--- src/rtl/glitch_sequencer.sv ---
// Timed glitch pulse-train generator: runs on command or on an armed trigger edge,
// with an optional target reset phase ahead of the programmed delay.
module glitch_sequencer #(
  parameter int SYNC_STAGES = 2,
  parameter bit TRIG_RISING = 1'b1
) (
  input  logic        clk,
  input  logic        rst,
  input  logic        trigger_i,
  input  logic [15:0] delay_i,
  input  logic [7:0]  width_i,
  input  logic [7:0]  num_pulses_i,
  input  logic [15:0] pulse_spacing_i,
  input  logic [15:0] reset_length_i,
  input  logic        pulse_en_i,
  input  logic        reset_en_i,
  input  logic        arm_i,
  output logic        glitch_o,
  output logic        target_rst_o,
  output logic        armed_o,
  output logic        busy_o,
  output logic        done_o
);

  localparam logic [2:0] S_IDLE  = 3'd0;
  localparam logic [2:0] S_ARMED = 3'd1;
  localparam logic [2:0] S_RESET = 3'd2;
  localparam logic [2:0] S_DELAY = 3'd3;
  localparam logic [2:0] S_PULSE = 3'd4;
  localparam logic [2:0] S_GAP   = 3'd5;

  logic [2:0]             state_reg, state_next;
  logic [SYNC_STAGES-1:0] sync_reg;
  logic                   trig_prev_reg;
  logic                   trig_sync, trig_edge;

  logic [15:0] delay_reg, delay_next;
  logic [7:0]  width_reg, width_next;
  logic [7:0]  num_reg, num_next;
  logic [15:0] spacing_reg, spacing_next;

  // One 16-bit counter is shared by the RESET, DELAY and GAP phases.
  logic [15:0] cnt_reg, cnt_next;
  logic [7:0]  wcnt_reg, wcnt_next;
  logic [7:0]  pcnt_reg, pcnt_next;

  logic glitch_reg, glitch_next;
  logic trst_reg, trst_next;
  logic armed_reg, busy_reg, done_reg, done_next;

  logic        in_start, launch, fire, latch, has_pulses;
  logic [15:0] eff_delay;
  logic [7:0]  eff_width, eff_num;

  assign trig_sync = sync_reg[SYNC_STAGES-1];
  assign trig_edge = TRIG_RISING ? (trig_sync & ~trig_prev_reg) : (~trig_sync & trig_prev_reg);

  // Launches out of IDLE/ARMED see the live inputs (latched this same cycle);
  // launches out of RESET and DELAY see the latched copy.
  assign in_start   = (state_reg == S_IDLE) || (state_reg == S_ARMED);
  assign eff_delay  = in_start ? delay_i      : delay_reg;
  assign eff_width  = in_start ? width_i      : width_reg;
  assign eff_num    = in_start ? num_pulses_i : num_reg;
  assign has_pulses = (eff_width != 8'd0) && (eff_num != 8'd0);

  always_comb begin
    state_next   = state_reg;
    cnt_next     = cnt_reg;
    wcnt_next    = wcnt_reg;
    pcnt_next    = pcnt_reg;
    glitch_next  = 1'b0;
    trst_next    = 1'b0;
    done_next    = 1'b0;
    launch       = 1'b0;
    fire         = 1'b0;
    latch        = 1'b0;
    delay_next   = delay_reg;
    width_next   = width_reg;
    num_next     = num_reg;
    spacing_next = spacing_reg;

    case (state_reg)
      S_IDLE: begin
        if (reset_en_i && (reset_length_i != 16'd0)) begin
          latch      = 1'b1;
          state_next = S_RESET;
          cnt_next   = reset_length_i;
          trst_next  = 1'b1;
        end else if (reset_en_i || pulse_en_i) begin
          latch  = 1'b1;
          launch = 1'b1;
        end else if (arm_i) begin
          state_next = S_ARMED;
        end
      end
      S_ARMED: begin
        if (pulse_en_i || trig_edge) begin
          latch  = 1'b1;
          launch = 1'b1;
        end
      end
      S_RESET: begin
        if (cnt_reg == 16'd1) begin
          launch = 1'b1;
        end else begin
          cnt_next  = cnt_reg - 16'd1;
          trst_next = 1'b1;
        end
      end
      S_DELAY: begin
        if (cnt_reg == 16'd1) fire = 1'b1;
        else cnt_next = cnt_reg - 16'd1;
      end
      S_PULSE: begin
        if (wcnt_reg == 8'd1) begin
          if (pcnt_reg == 8'd1) begin
            state_next = S_IDLE;
            done_next  = 1'b1;
          end else begin
            state_next = S_GAP;
            cnt_next   = spacing_reg;
          end
        end else begin
          wcnt_next   = wcnt_reg - 8'd1;
          glitch_next = 1'b1;
        end
      end
      S_GAP: begin
        if (cnt_reg == 16'd1) begin
          state_next  = S_PULSE;
          glitch_next = 1'b1;
          wcnt_next   = width_reg;
          pcnt_next   = pcnt_reg - 8'd1;
        end else begin
          cnt_next = cnt_reg - 16'd1;
        end
      end
      default: state_next = S_IDLE;
    endcase

    if (launch) begin
      if (eff_delay != 16'd0) begin
        state_next = S_DELAY;
        cnt_next   = eff_delay;
      end else begin
        fire = 1'b1;
      end
    end

    if (fire) begin
      if (has_pulses) begin
        state_next  = S_PULSE;
        glitch_next = 1'b1;
        wcnt_next   = eff_width;
        pcnt_next   = eff_num;
      end else begin
        state_next = S_IDLE;
        done_next  = 1'b1;
      end
    end

    if (latch) begin
      delay_next   = delay_i;
      width_next   = width_i;
      num_next     = num_pulses_i;
      // A zero gap is stretched to one cycle so adjacent pulses stay distinct.
      spacing_next = (pulse_spacing_i == 16'd0) ? 16'd1 : pulse_spacing_i;
    end
  end

  always_ff @(posedge clk) begin
    if (rst) begin
      state_reg     <= S_IDLE;
      sync_reg      <= '0;
      trig_prev_reg <= 1'b0;
      delay_reg     <= '0;
      width_reg     <= '0;
      num_reg       <= '0;
      spacing_reg   <= '0;
      cnt_reg       <= '0;
      wcnt_reg      <= '0;
      pcnt_reg      <= '0;
      glitch_reg    <= 1'b0;
      trst_reg      <= 1'b0;
      armed_reg     <= 1'b0;
      busy_reg      <= 1'b0;
      done_reg      <= 1'b0;
    end else begin
      state_reg     <= state_next;
      sync_reg      <= {sync_reg[SYNC_STAGES-2:0], trigger_i};
      trig_prev_reg <= trig_sync;
      delay_reg     <= delay_next;
      width_reg     <= width_next;
      num_reg       <= num_next;
      spacing_reg   <= spacing_next;
      cnt_reg       <= cnt_next;
      wcnt_reg      <= wcnt_next;
      pcnt_reg      <= pcnt_next;
      glitch_reg    <= glitch_next;
      trst_reg      <= trst_next;
      armed_reg     <= (state_next == S_ARMED);
      busy_reg      <= (state_next == S_RESET) || (state_next == S_DELAY) ||
                       (state_next == S_PULSE) || (state_next == S_GAP);
      done_reg      <= done_next;
    end
  end

  assign glitch_o     = glitch_reg;
  assign target_rst_o = trst_reg;
  assign armed_o      = armed_reg;
  assign busy_o       = busy_reg;
  assign done_o       = done_reg;

endmodule

--- config.mk ---
export PLATFORM = asap7
export DESIGN_NAME = glitch_sequencer
export DESIGN_NICKNAME = d
export VERILOG_FILES = /design/src/rtl/glitch_sequencer.sv
export SDC_FILE = /design/constraint.sdc
export NUM_CORES = 1
export LEC_CHECK = 0
export BUFFER_PORTS_ARGS = -buffer_cell BUFx4_ASAP7_75t_R
export CAP_MARGIN = 20
export CELL_PAD_IN_SITES_DETAIL_PLACEMENT = 0
export CELL_PAD_IN_SITES_GLOBAL_PLACEMENT = 1
export CORE_MARGIN = 1.5
export CORE_UTILIZATION = 40
export CORNER = WC
export CTS_CLUSTER_DIAMETER = 50
export DETAILED_ROUTE_END_ITERATION = 16
export PLACE_DENSITY_LB_ADDON = 0.2
export SETUP_SLACK_MARGIN = 30.0
export SYNTH_ARGS = -nofsm -noshare
export SYNTH_HDL_FRONTEND = slang
export SYNTH_SLANG_ARGS = --single-unit
--- constraint.sdc ---
# times in ps, capacitances in fF
create_clock -name clk -period 480 [get_ports clk]
set_input_delay 96 -clock clk [delete_from_list [all_inputs] [get_ports clk]]
set_output_delay 96 -clock clk [all_outputs]
set_load 3 [all_outputs]
==> After elaboration in Yosys (flattened, before gate mapping) <==
Cells that the tools add are included.
Widths: inputs -> output; s select.
{ "word_totals": {"reg_bits": 91, "mem_count": 0, "mem_bits_rw": 0, "latchBits": 0, "romBits": 0, "output_inout_bits": 5} }
{ "classes": {"reduce_logical": 16, "n_eq_ne": 13, "n_mul": 0, "shift": 0, "addsub": 3, "muxes": 53, "div": 0, "n_bitwise": 2, "n_lt_le_gt_ge": 0} }
{ "op_table": {"columns": ["cell", "n"], "rows": [
  ["$mux 16", 8],
  ["$mux 8", 10],
  ["$pmux 16 s3", 1],
  ["$reduce_bool 16->1", 2],
  ["$mux 3", 10],
  ["$mux 1", 18],
  ["$eq 16x1->1 const B", 1],
  ["$eq 8x1->1 const B", 2],
  ["$logic_not 16->1", 1],
  ["$pmux 8 s2", 1],
  ["$reduce_bool 8->1", 2],
  ["$sub 16x1->16 const B", 1],
  ["$sub 8x1->8 const B", 2],
  ["$eq 3x2->1 const B", 4],
  ["$eq 3x3->1 const B", 4],
  ["$pmux 3 s4", 1],
  ["$eq 3x1->1 const B", 2],
  ["$logic_or 1x1->1", 6],
  ["$pmux 1 s2", 3],
  ["$reduce_or 3->1", 2],
  ["$logic_not 3->1", 1],
  ["$pmux 1 s3", 1],
  ["$logic_and 1x1->1", 2],
  ["$and 1x1->1", 1],
  ["$not 1->1", 1]
]} }

==> Logic depth before layout (Yosys ltp) <==
Gate-level depths: netlist of the first run.
{ "logic_depth": {"ltp_word": 11, "mapped_depth": 10} }

==> Worst setup path before layout of the first run <==
Ideal clock, no wire load.
{ "synth_timing": {"kind": "register to register", "startpoint": "register cnt_reg[4]", "endpoint": "register armed_reg, in the netlist armed_o", "path_stages_with_launch": 10, "synth_period_minus_slack_ps": 518.7, "arrival_time_ps": 488.7, "path_buffers": 3, "setup_slack_ps": -38.7, "cell_sequence": "DFFHQNx1 > AND4x2 > AND4x1 > BUFx6f > AND4x2 > AO21x2 > BUFx12f > BUFx12f > AO21x1 > AND4x2"} }
{ "synth_between": {"elab_chain_len": 7, "elab_cells_between_ends": 12} }
{ "synth_lines": {"columns": ["item", "line", "text"], "rows": [
  ["from (decl)", "43", "logic [15:0] cnt_reg, cnt_next;"],
  ["from (signal assigned)", "196", "cnt_reg <= cnt_next;"],
  ["$eq 16x1->1 (*)", "103, 111, 129", null],
  ["$mux 3 or $mux 1 (tied branches)", "129, 103, 111", null],
  ["$pmux 3 s4 or $mux 1 (tied branches)", "82", "case (state_reg)"],
  ["$mux 3 or $mux 1 (tied branches)", "142", "if (eff_delay != 16'd0) begin"],
  ["$mux 3 or $mux 1 (tied branches)", "141", "if (launch) begin"],
  ["$mux 3 (*)", "150", "if (fire) begin"],
  ["$eq 3x1->1 (*)", "201", "armed_reg <= (state_next == S_ARMED);"],
  ["to (signal assigned)", "201", null],
  ["to (decl)", "49", "logic armed_reg, busy_reg, done_reg, done_next;"]
]} }
Every way passes the cells marked *; elsewhere a longest branch is shown, timed or not.
A chain may end at the register's enable or synchronous reset.

==> Worst setup path in the final report of the first run <==
{ "layout_timing": {"startpoint": "register state_reg[1]", "endpoint": "register cnt_reg[0]"} }
{ "layout_between": {"elab_chain_len": 6, "elab_cells_between_ends": 14} }
{ "layout_lines": {"columns": ["item", "line", "text"], "rows": [
  ["from (decl)", "32", "logic [2:0] state_reg, state_next;"],
  ["from (signal assigned)", "189", "state_reg <= state_next;"],
  ["$eq 3x1->1 or $logic_not 3->1 (tied branches)", "60, 82", null],
  ["$logic_or 1x1->1", "60", "assign in_start = (state_reg == S_IDLE) || (state_reg == S_ARMED);"],
  ["$mux 16", "61", "assign eff_delay = in_start ? delay_i : delay_reg;"],
  ["$reduce_bool 16->1", "142", null],
  ["$mux 16", "142", null],
  ["$mux 16 (*)", "141", null]
]} }
Marks and branches as above.

==> results.cfg, run 1 <==
[worst_setup_path]
crit_buf_inv = 3
critPathMaxFanout = 8
timing.critical_path.required_ps = 576
critPathTopFamily = compound AO/OA/AOI/OAI gates
critPathSlowestCell = DFFHQNx1
end_kind = register
slowest_delay_ps = 100
start_kind = register
worstPathCellList = BUFx3 > BUFx6f > AND3x2 > BUFx6f > OA211x2 > AO222x2 > AO221x2 > OA211x2
path_class = reg2reg
crit_arrival_ps = 594

[route]
wire_per_inst_um = 2.58
drt.antenna.violating_nets = 0
vias_per_cell = 7.88
wirelength_mm = 2.65
maxUsedRoutingLayer = M5
drc = 0
m4RoutedLength_um = 229
dr.pass1.iters = 4
drt_iter0_markers = 220
wl_m3_mm = 1.27
wl_m2_mm = 1.08
vias = 8101

[final_layout]
syn2layout_area_growth_pct = 24.1
nNetsFinal = 981
fillers = 1198
drive_above_1_share_pct = 54.6
finalNonFillerCells = 1028
diodes = 0

[synthesis]
ys.flop_type = DFFHQNx1
syn_area_per_cell_sq_um = 0.123
yosys_register_bits = 91
synthesis.area_sq_um = 93.3
ys_seq_area_share_pct = 28.4
yosys.area.top_type = DFFHQNx1
yosys_warnings = 1
synthArstFlopShare_pct = 0
synth_nets = 828
yosysMostFrequentCell = BUFx2
synth_cell_type_count = 44
yosys.area.top_type_share_pct = 28.4
synthTopCellsByCount = 95 x BUFx2, 91 x DFFHQNx1, 81 x OA211x2, 64 x NAND2x1, 59 x INVx1
syn_inst = 758
synth.area.top_cells = DFFHQNx1 28%, OA211x2 10%, BUFx2 7.4%

[placement]
dp_slack_ps = -38.7
port_buffers = 74
routabilityCongestion = 0.609
dpl.hpwl_mm = 1.90
dp.cells = 963

[floorplanning]
ios = 75
die_x_um = 18.3
die_h_um = 18.3
core_sq_um = 230
rows = 56
die-area_sq_um = 334
start_util_pct = 40.5

[cts]
htree_levels = 3
cts_buffers = 9
cts_root_buf = BUFx4
clock_path_buffers = 2
worstSkewPairLatency_ps = 99
cts_tree = done
cts.sinks = 91
clk_pin_slew_ps = 45

[sta]
period_minus_slack_ps = 498
fin_ws_ps = -18.5
layout_worst_path_cycle_share_pct = 104
fin_skew_ps = 7.82
grt_setup_unrepaired = yes
max_slew_margin_pct = 52.0
fmax_mhz = 2010
setup_viol = 25
tightest_slew_ps = 154
maxSlewViolCount = 0
finalHoldViolCount = 0

[power_and_ir_drop]
comb_power_share_pct = 43.1
leakage_nw = 1520
power.total_mw = 0.652
p_sw_share_pct = 33.1
power_switching_mw = 0.216
p_seq_share_pct = 35.5
p_int_mw = 0.434
clockPowerShare_pct = 21.4
irDropWorstVdd_v = 0.00173
powerDensity_nw_per_um2 = 5630

[grt]
grt_overflow = 0
grt_pass1_wl_mm = 3.88
grt_usage_pct = 8.90
grt_max_degree = 45
grt_pass1_vias = 7289

[job]
drv_cap = 0

[min_path]
hp-class = in2reg

[run_status]
status = finished, violations left
violations = negative setup slack
power by group through the flow:
| stage | clock network, mW | logic [mW] | registers, mW |
|---|---|---|---|
| after global placement | 0 | 0.242 | 0.238 |
| after CTS | 0.140 | 0.260 | 0.231 |
| final | 0.140 | 0.281 | 0.231 |
| after detailed placement | 0 | 0.243 | 0.239 |
| after floorplan | 0 | 0.205 | 0.241 |
| after global routing | 0.145 | 0.291 | 0.233 |
final timing paths:
| check | from | to | slack [ps] | depth (start not counted) |
|---|---|---|---|---|
| setup / recovery | state_reg[1] | cnt_reg[0] | -18 | 8 |
| hold / removal | trigger_i | sync_reg[0] | 34 | 2 |
| setup reg to reg | state_reg[1] | cnt_reg[0] | -18 | 8 |
| hold reg to reg | sync_reg[0] | sync_reg[1] | 77 | 1 |
cell usage in the layout, fill, tap and decap left out, types with 21 or more instances in the layout:
cell      synthesis  final
BUFx2            95    120
DFFHQNx1         91     91
BUFx4             0     85
OA211x2          81     82
NAND2x1          64     61
INVx1            59     57
AO21x1           36     36
AND4x1           37     32
BUFx6f            6     30
OR2x2            25     25
OA21x2           24     24
AND2x2           23     22
BUFx3             7     21
worst reg2reg max path, delay by kind of cell (launching register included):
kind,cells,stage delay [ps]
simple gates,1,35
buf+inv,3,100
flops,1,100
compound gates,4,260
layer usage:
metal	up-vias	GRT usage, %
M4	77	1.69
M7	-	0
M1	3055	-
M5	0	2.45
M6	0	0
M2	4451	21.9
M3	518	17.2
what timing repair did:
item / in CTS / in global routing
gates cloned: 4 / 7
hold buffers: 0 / 0
endpoints found under the setup margin: 59 / 75
endpoints found under the hold margin: 0 / 0
resized for setup: 54 / 36
setup buffers: 18 / 20
pin swaps: 22 / 27
kinds of logic after synthesis:
logic type	after synthesis	share of synthesized area (%)
flops	91	28.4
compound gates	222	29.3
simple gates	259	27.1
buf+inv	173	13.0
xor+xnor	13	2.23
area by class of cell:
type | instances | area [sq um] | share of cell area, %
timing repair buffer | 254 | 24.1 | 20.8
clock inverter | 4 | 0.408 | 0.352
multi-input combinational | 496 | 56.8 | 49.0
clock buffer | 12 | 2.00 | 1.72
sequential | 91 | 26.5 | 22.9
inverter | 59 | 2.67 | 2.30
tap | 112 | 3.27 | 2.82
stage by stage:
stage | area, sq um | hold WS (ps) | utilization, % | setup TNS (ps)
final | 116 | 33.5 | 50.3 | -229
after global routing | 116 | 25.3 | 50.3 | -530
after CTS | 112 | 31.0 | 48.7 | -103
after detailed placement | 106 | 76.9 | 45.9 | -1024
after global placement | 106 | 73.6 | 45.9 | -916
after floorplan | 94.0 | 71.7 | - | -293
Power figures use the tool's default switching activity.
==> inputs of run 2 (changes only) <==
CELL_PAD_IN_SITES_DETAIL_PLACEMENT = not set   (was 0)
CELL_PAD_IN_SITES_GLOBAL_PLACEMENT = not set   (was 1)
CORE_UTILIZATION = 30   (was 40)
==> run 2 against run 1 <==
  * The run still ends with negative setup slack unresolved
  * Maximum frequency increased by 3.2%
  * Cell count barely moved
  * Total power down 7.9%
  * Flip-flop and latch count is the same
  * Largest power group unchanged
  * Sequential power about the same
  * Critical path depth unchanged
  * First-iteration DRC count grew 7.3%
  * Clock skew is 1.8 ps higher
  * Combinational power down 6%
  * Clock power shrank 25%
  * Worst hold slack improved by 0.80 ps
==> results.cfg, run 2 (synthesis gave the netlist of run 1 again) <==
[placement]
port_buffers = 74
dp.cells = 991
placed_cell_area_sq_um = 107
routabilityCongestion = 0.587
dp_slack_ps = -46.4
dpl.hpwl_mm = 2.01

[final_layout]
nNetsFinal = 966
syn2layout_area_growth_pct = 20.6
finalNonFillerCells = 1029
multi_input_area_sq_um = 56.3
fillers = 1487
mostFrequentLayoutCell = BUFx2
regArea_sq_um = 26.5
final_util_pct = 37.0
drive_above_1_share_pct = 53.1
stdcell_area_sq_um = 113
diodes = 0
mostFrequentLayoutCells = 120 x BUFx2, 91 x DFFHQNx1, 83 x BUFx4

[worst_setup_path]
path_class = reg2reg
worstPathCellList = NAND2x2 > BUFx6f > AND5x1 > OA222x2 > AO21x2 > BUFx6f > AND4x1 > AO31x2
critPathMaxFanout = 8
crit_arrival_ps = 563
critPathSlowestCell = DFFHQNx1
slowest_delay_ps = 106
crit_top_cell = BUFx6f
r2r_slack_ps = -3
crit_buf_inv = 2
r2r-start = state_reg[2]
critPathTopFamily = simple AND/OR/NAND/NOR gates
start_kind = register
end_kind = register
crit_path_start = state_reg[2]
timing.critical_path.required_ps = 560

[power_and_ir_drop]
leakage_nw = 1430
irDropWorstVdd_v = 0.00140
powerDensity_nw_per_um2 = 5340
power.total_mw = 0.600

[sta]
max_slew_margin_pct = 54.2
period_minus_slack_ps = 483
hold_ws_ps = 34.3
fin_skew_ps = 9.58
fin_ws_ps = -3.04
maxSlewViolCount = 0
grt_setup_unrepaired = yes
fmax_mhz = 2070
finalSetupTns_ps = -10.9
tightest_slew_ps = 146
finalHoldViolCount = 0
setup_viol = 5
layout_worst_path_cycle_share_pct = 101

[cts]
worstSkewPairLatency_ps = 100
clk_pin_slew_ps = 43
cts_root_buf = BUFx4
cts_buffers = 9
htree_levels = 3
clock_path_buffers = 2
cts_tree = done
cts.sinks = 91

[grt]
grt_overflow = 0
grt_pass1_vias = 7046
grt_usage_pct = 7.24
grt_pass1_wl_mm = 3.92
grt_max_degree = 44

[route]
wire_per_inst_um = 2.57
vias = 7853
vias_per_cell = 7.63
drc = 0
drt_iter0_markers = 236
wirelength_mm = 2.65
drt.antenna.violating_nets = 0
dr.pass1.iters = 4

[floorplanning]
ios = 75
rows = 64
die-area_sq_um = 426
die_h_um = 20.6
die_x_um = 20.6
core_sq_um = 304
start_util_pct = 30.7

[min_path]
hp-class = in2reg
min-delay-start = trigger_i

[run_status]
status = finished, violations left
violations = negative setup slack

[job]
drv_cap = 0
[run 2: layout make-up]
| cell class | instances | area share (%) |
|---|---|---|
| multi-input combinational | 496 | 50.1 |
| sequential | 91 | 23.6 |
| timing repair buffer | 239 | 19.2 |
| tap | 128 | 3.32 |
| inverter | 59 | 2.35 |
| clock buffer | 12 | 1.09 |
| clock inverter | 4 | 0.363 |
[run 2: layer usage]
metal | up-vias | part of all wire, % | wire length [um] | global-route usage, %
M7 | - | 0 | 0 | 0
M6 | 0 | 0 | 0 | 0
M3 | 446 | 45 | 1200 | 13.4
M5 | 0 | 4.5 | 120 | 2.56
M2 | 4293 | 43 | 1150 | 18.0
M4 | 89 | 7.1 | 187 | 1.43
M1 | 3025 | - | - | -
[run 2: what timing repair did]
action / 4_1_cts / 5_1_grt
setup buffers: 8 / 11
endpoints found under the setup margin: 41 / 55
resized for setup: 20 / 26
hold buffers: 0 / 0
gates cloned: 2 / 1
pin swaps: 4 / 15
[run 2: final timing paths]
check	endpoint	depth (start not counted)
setup / recovery	pcnt_reg[4]	8
hold / removal	sync_reg[0]	2
setup reg to reg	pcnt_reg[4]	8
hold reg to reg	sync_reg[1]	1
[run 2: where the power goes]
group          internal (mW)  total (mW)  switching, mW  leakage (nW)
Combinational          0.138       0.263          0.123          1150
Sequential             0.213       0.232         0.0183           251
Clock                 0.0384       0.105         0.0670          26.6
Total                  0.390       0.600          0.209          1430
==> inputs of run 3 (changes only) <==
REMOVE_ABC_BUFFERS = 1   (was not set)
==> run 3 against run 2 <==
  * Clock skew is 0.15 ps lower
  * Clock power is 45% higher
  * Cell area is 2.0% higher
  * The run still ends with negative setup slack unresolved
  * Worst hold slack worse by 0.51 ps
  * Die area stayed put
==> results.cfg, run 3 (synthesis gave the netlist of run 1 again) <==
[cts]
cts_buffers = 9
cts_tree = done
clk_pin_slew_ps = 45
clock_path_buffers = 2
ctsHoldBuffers = 0
htree_levels = 3
cts_root_buf = BUFx4
cts.sinks = 91
worstSkewPairLatency_ps = 101

[floorplanning]
ios = 75
die_x_um = 20.6
die_h_um = 20.6
rows = 64
core_sq_um = 304
die-area_sq_um = 426
start_util_pct = 30.7

[final_layout]
fillers = 1545
nNetsFinal = 968
mostFrequentLayoutCells = 118 x BUFx2, 91 x DFFHQNx1, 84 x BUFx4
mostFrequentLayoutCell = BUFx2
final_util_pct = 37.7
finalNonFillerCells = 1031
drive_above_1_share_pct = 54.2
diodes = 0
multi_input_area_sq_um = 56.3
syn2layout_area_growth_pct = 23.0
regArea_sq_um = 26.5

[route]
wire_per_inst_um = 2.48
dr.pass1.iters = 4
drt_iter0_markers = 170
vias = 7665
drc = 0
wirelength_mm = 2.56
vias_per_cell = 7.43
drt.antenna.violating_nets = 0

[placement]
routabilityCongestion = 0.577
dpl.hpwl_mm = 1.96
port_buffers = 74
dp.cells = 992

[worst_setup_path]
timing.critical_path.required_ps = 558
critPathMaxFanout = 8
end_kind = register
crit_arrival_ps = 562
start_kind = register
path_class = reg2reg

[grt]
grt_overflow = 0
grt_pass1_vias = 6902
grt_max_degree = 44
grt_pass1_wl_mm = 3.83
grt_usage_pct = 7.06

[power_and_ir_drop]
leakage_nw = 1490
irDropWorstVdd_v = 0.00140
powerDensity_nw_per_um2 = 5700

[run_status]
violations = negative setup slack
status = finished, violations left

[sta]
fin_ws_ps = -4.43
finalHoldViolCount = 0
fmax_mhz = 2060
max_slew_margin_pct = 54.7
period_minus_slack_ps = 484
fin_skew_ps = 9.44
maxSlewViolCount = 0
layout_worst_path_cycle_share_pct = 101
tightest_slew_ps = 145
grt_setup_unrepaired = yes
setup_viol = 16

[job]
drv_cap = 0

[min_path]
hp-class = in2reg
==> run 3: cell count changes in the layout (fill, tap and decap cells not counted), sizes merged <==
cell	delta
INV	-2
CKINVDC	+2
OA211	+1
BUF	+2
AO21	-1
==> run 3: report_power, final <==
group | leakage [nW] | total, mW | switching, mW | internal, mW
registers | 251 | 0.233 | 0.0198 | 0.213
clock network | 52.6 | 0.152 | 0.0709 | 0.0807
logic | 1180 | 0.269 | 0.123 | 0.144
==> run 3: layout make-up <==
class | count | share of cell area, %
flip-flops and latches | 91 | 23.1
clock buffers | 12 | 1.94
well taps | 128 | 3.25
clock inverters | 4 | 0.762
multi-input cells | 496 | 49.1
repair buffers | 241 | 19.5
inverters | 59 | 2.29
==> run 3: final timing paths <==
check / slack [ps] / end / from / cells past startpoint
max reg2reg: -4 / pcnt_reg[3] / state_reg[2] / 8
min reg2reg: 73 / sync_reg[1] / sync_reg[0] / 1
max: -4 / pcnt_reg[3] / state_reg[2] / 8
min: 34 / sync_reg[0] / trigger_i / 2
==> run 3: metrics by stage <==
step,setup slack (ps),cell area [sq um],hold WS [ps],TNS [ps],power [mW]
3_3_place_gp,-50.7,107,73.1,-1283,0.485
6_report,-4.43,115,33.8,-39.1,0.654
5_1_grt,-18.2,115,26.7,-358,0.676
3_5_place_dp,-51.7,107,73.2,-1308,0.485
4_1_cts,-7.44,112,30.8,-58.7,0.641
2_1_floorplan,-874,83.7,70.2,-61800,0.417
==> run 3: routing by layer <==
layer	wire, um	global-route usage [%]	vias to the layer above	share of wire, %
M1	-	-	3032	-
M2	1120	17.5	4194	44
M3	1180	13.4	376	46
M4	172	1.46	61	6.7
M5	84	1.90	2	3.3
M6	0	0	0	0
M7	0	0	-	0
==> run 3: what timing repair did <==
action | 4_1_cts | 5_1_grt
endpoints found under the setup margin | 38 | 78
pin swaps | 21 | 36
resized for setup | 28 | 35
setup buffers | 11 | 9
gates cloned | 2 | 1
==> run 3: worst max-delay path, cell delays in order, from the launching register on <==
cell,delay [ps]
DFFHQNx1,105
NAND2x2,41
BUFx6f,38
AND5x1,62
OA222x2,56
AO21x2,48
BUFx3,39
AND4x1,44
AO21x1,26
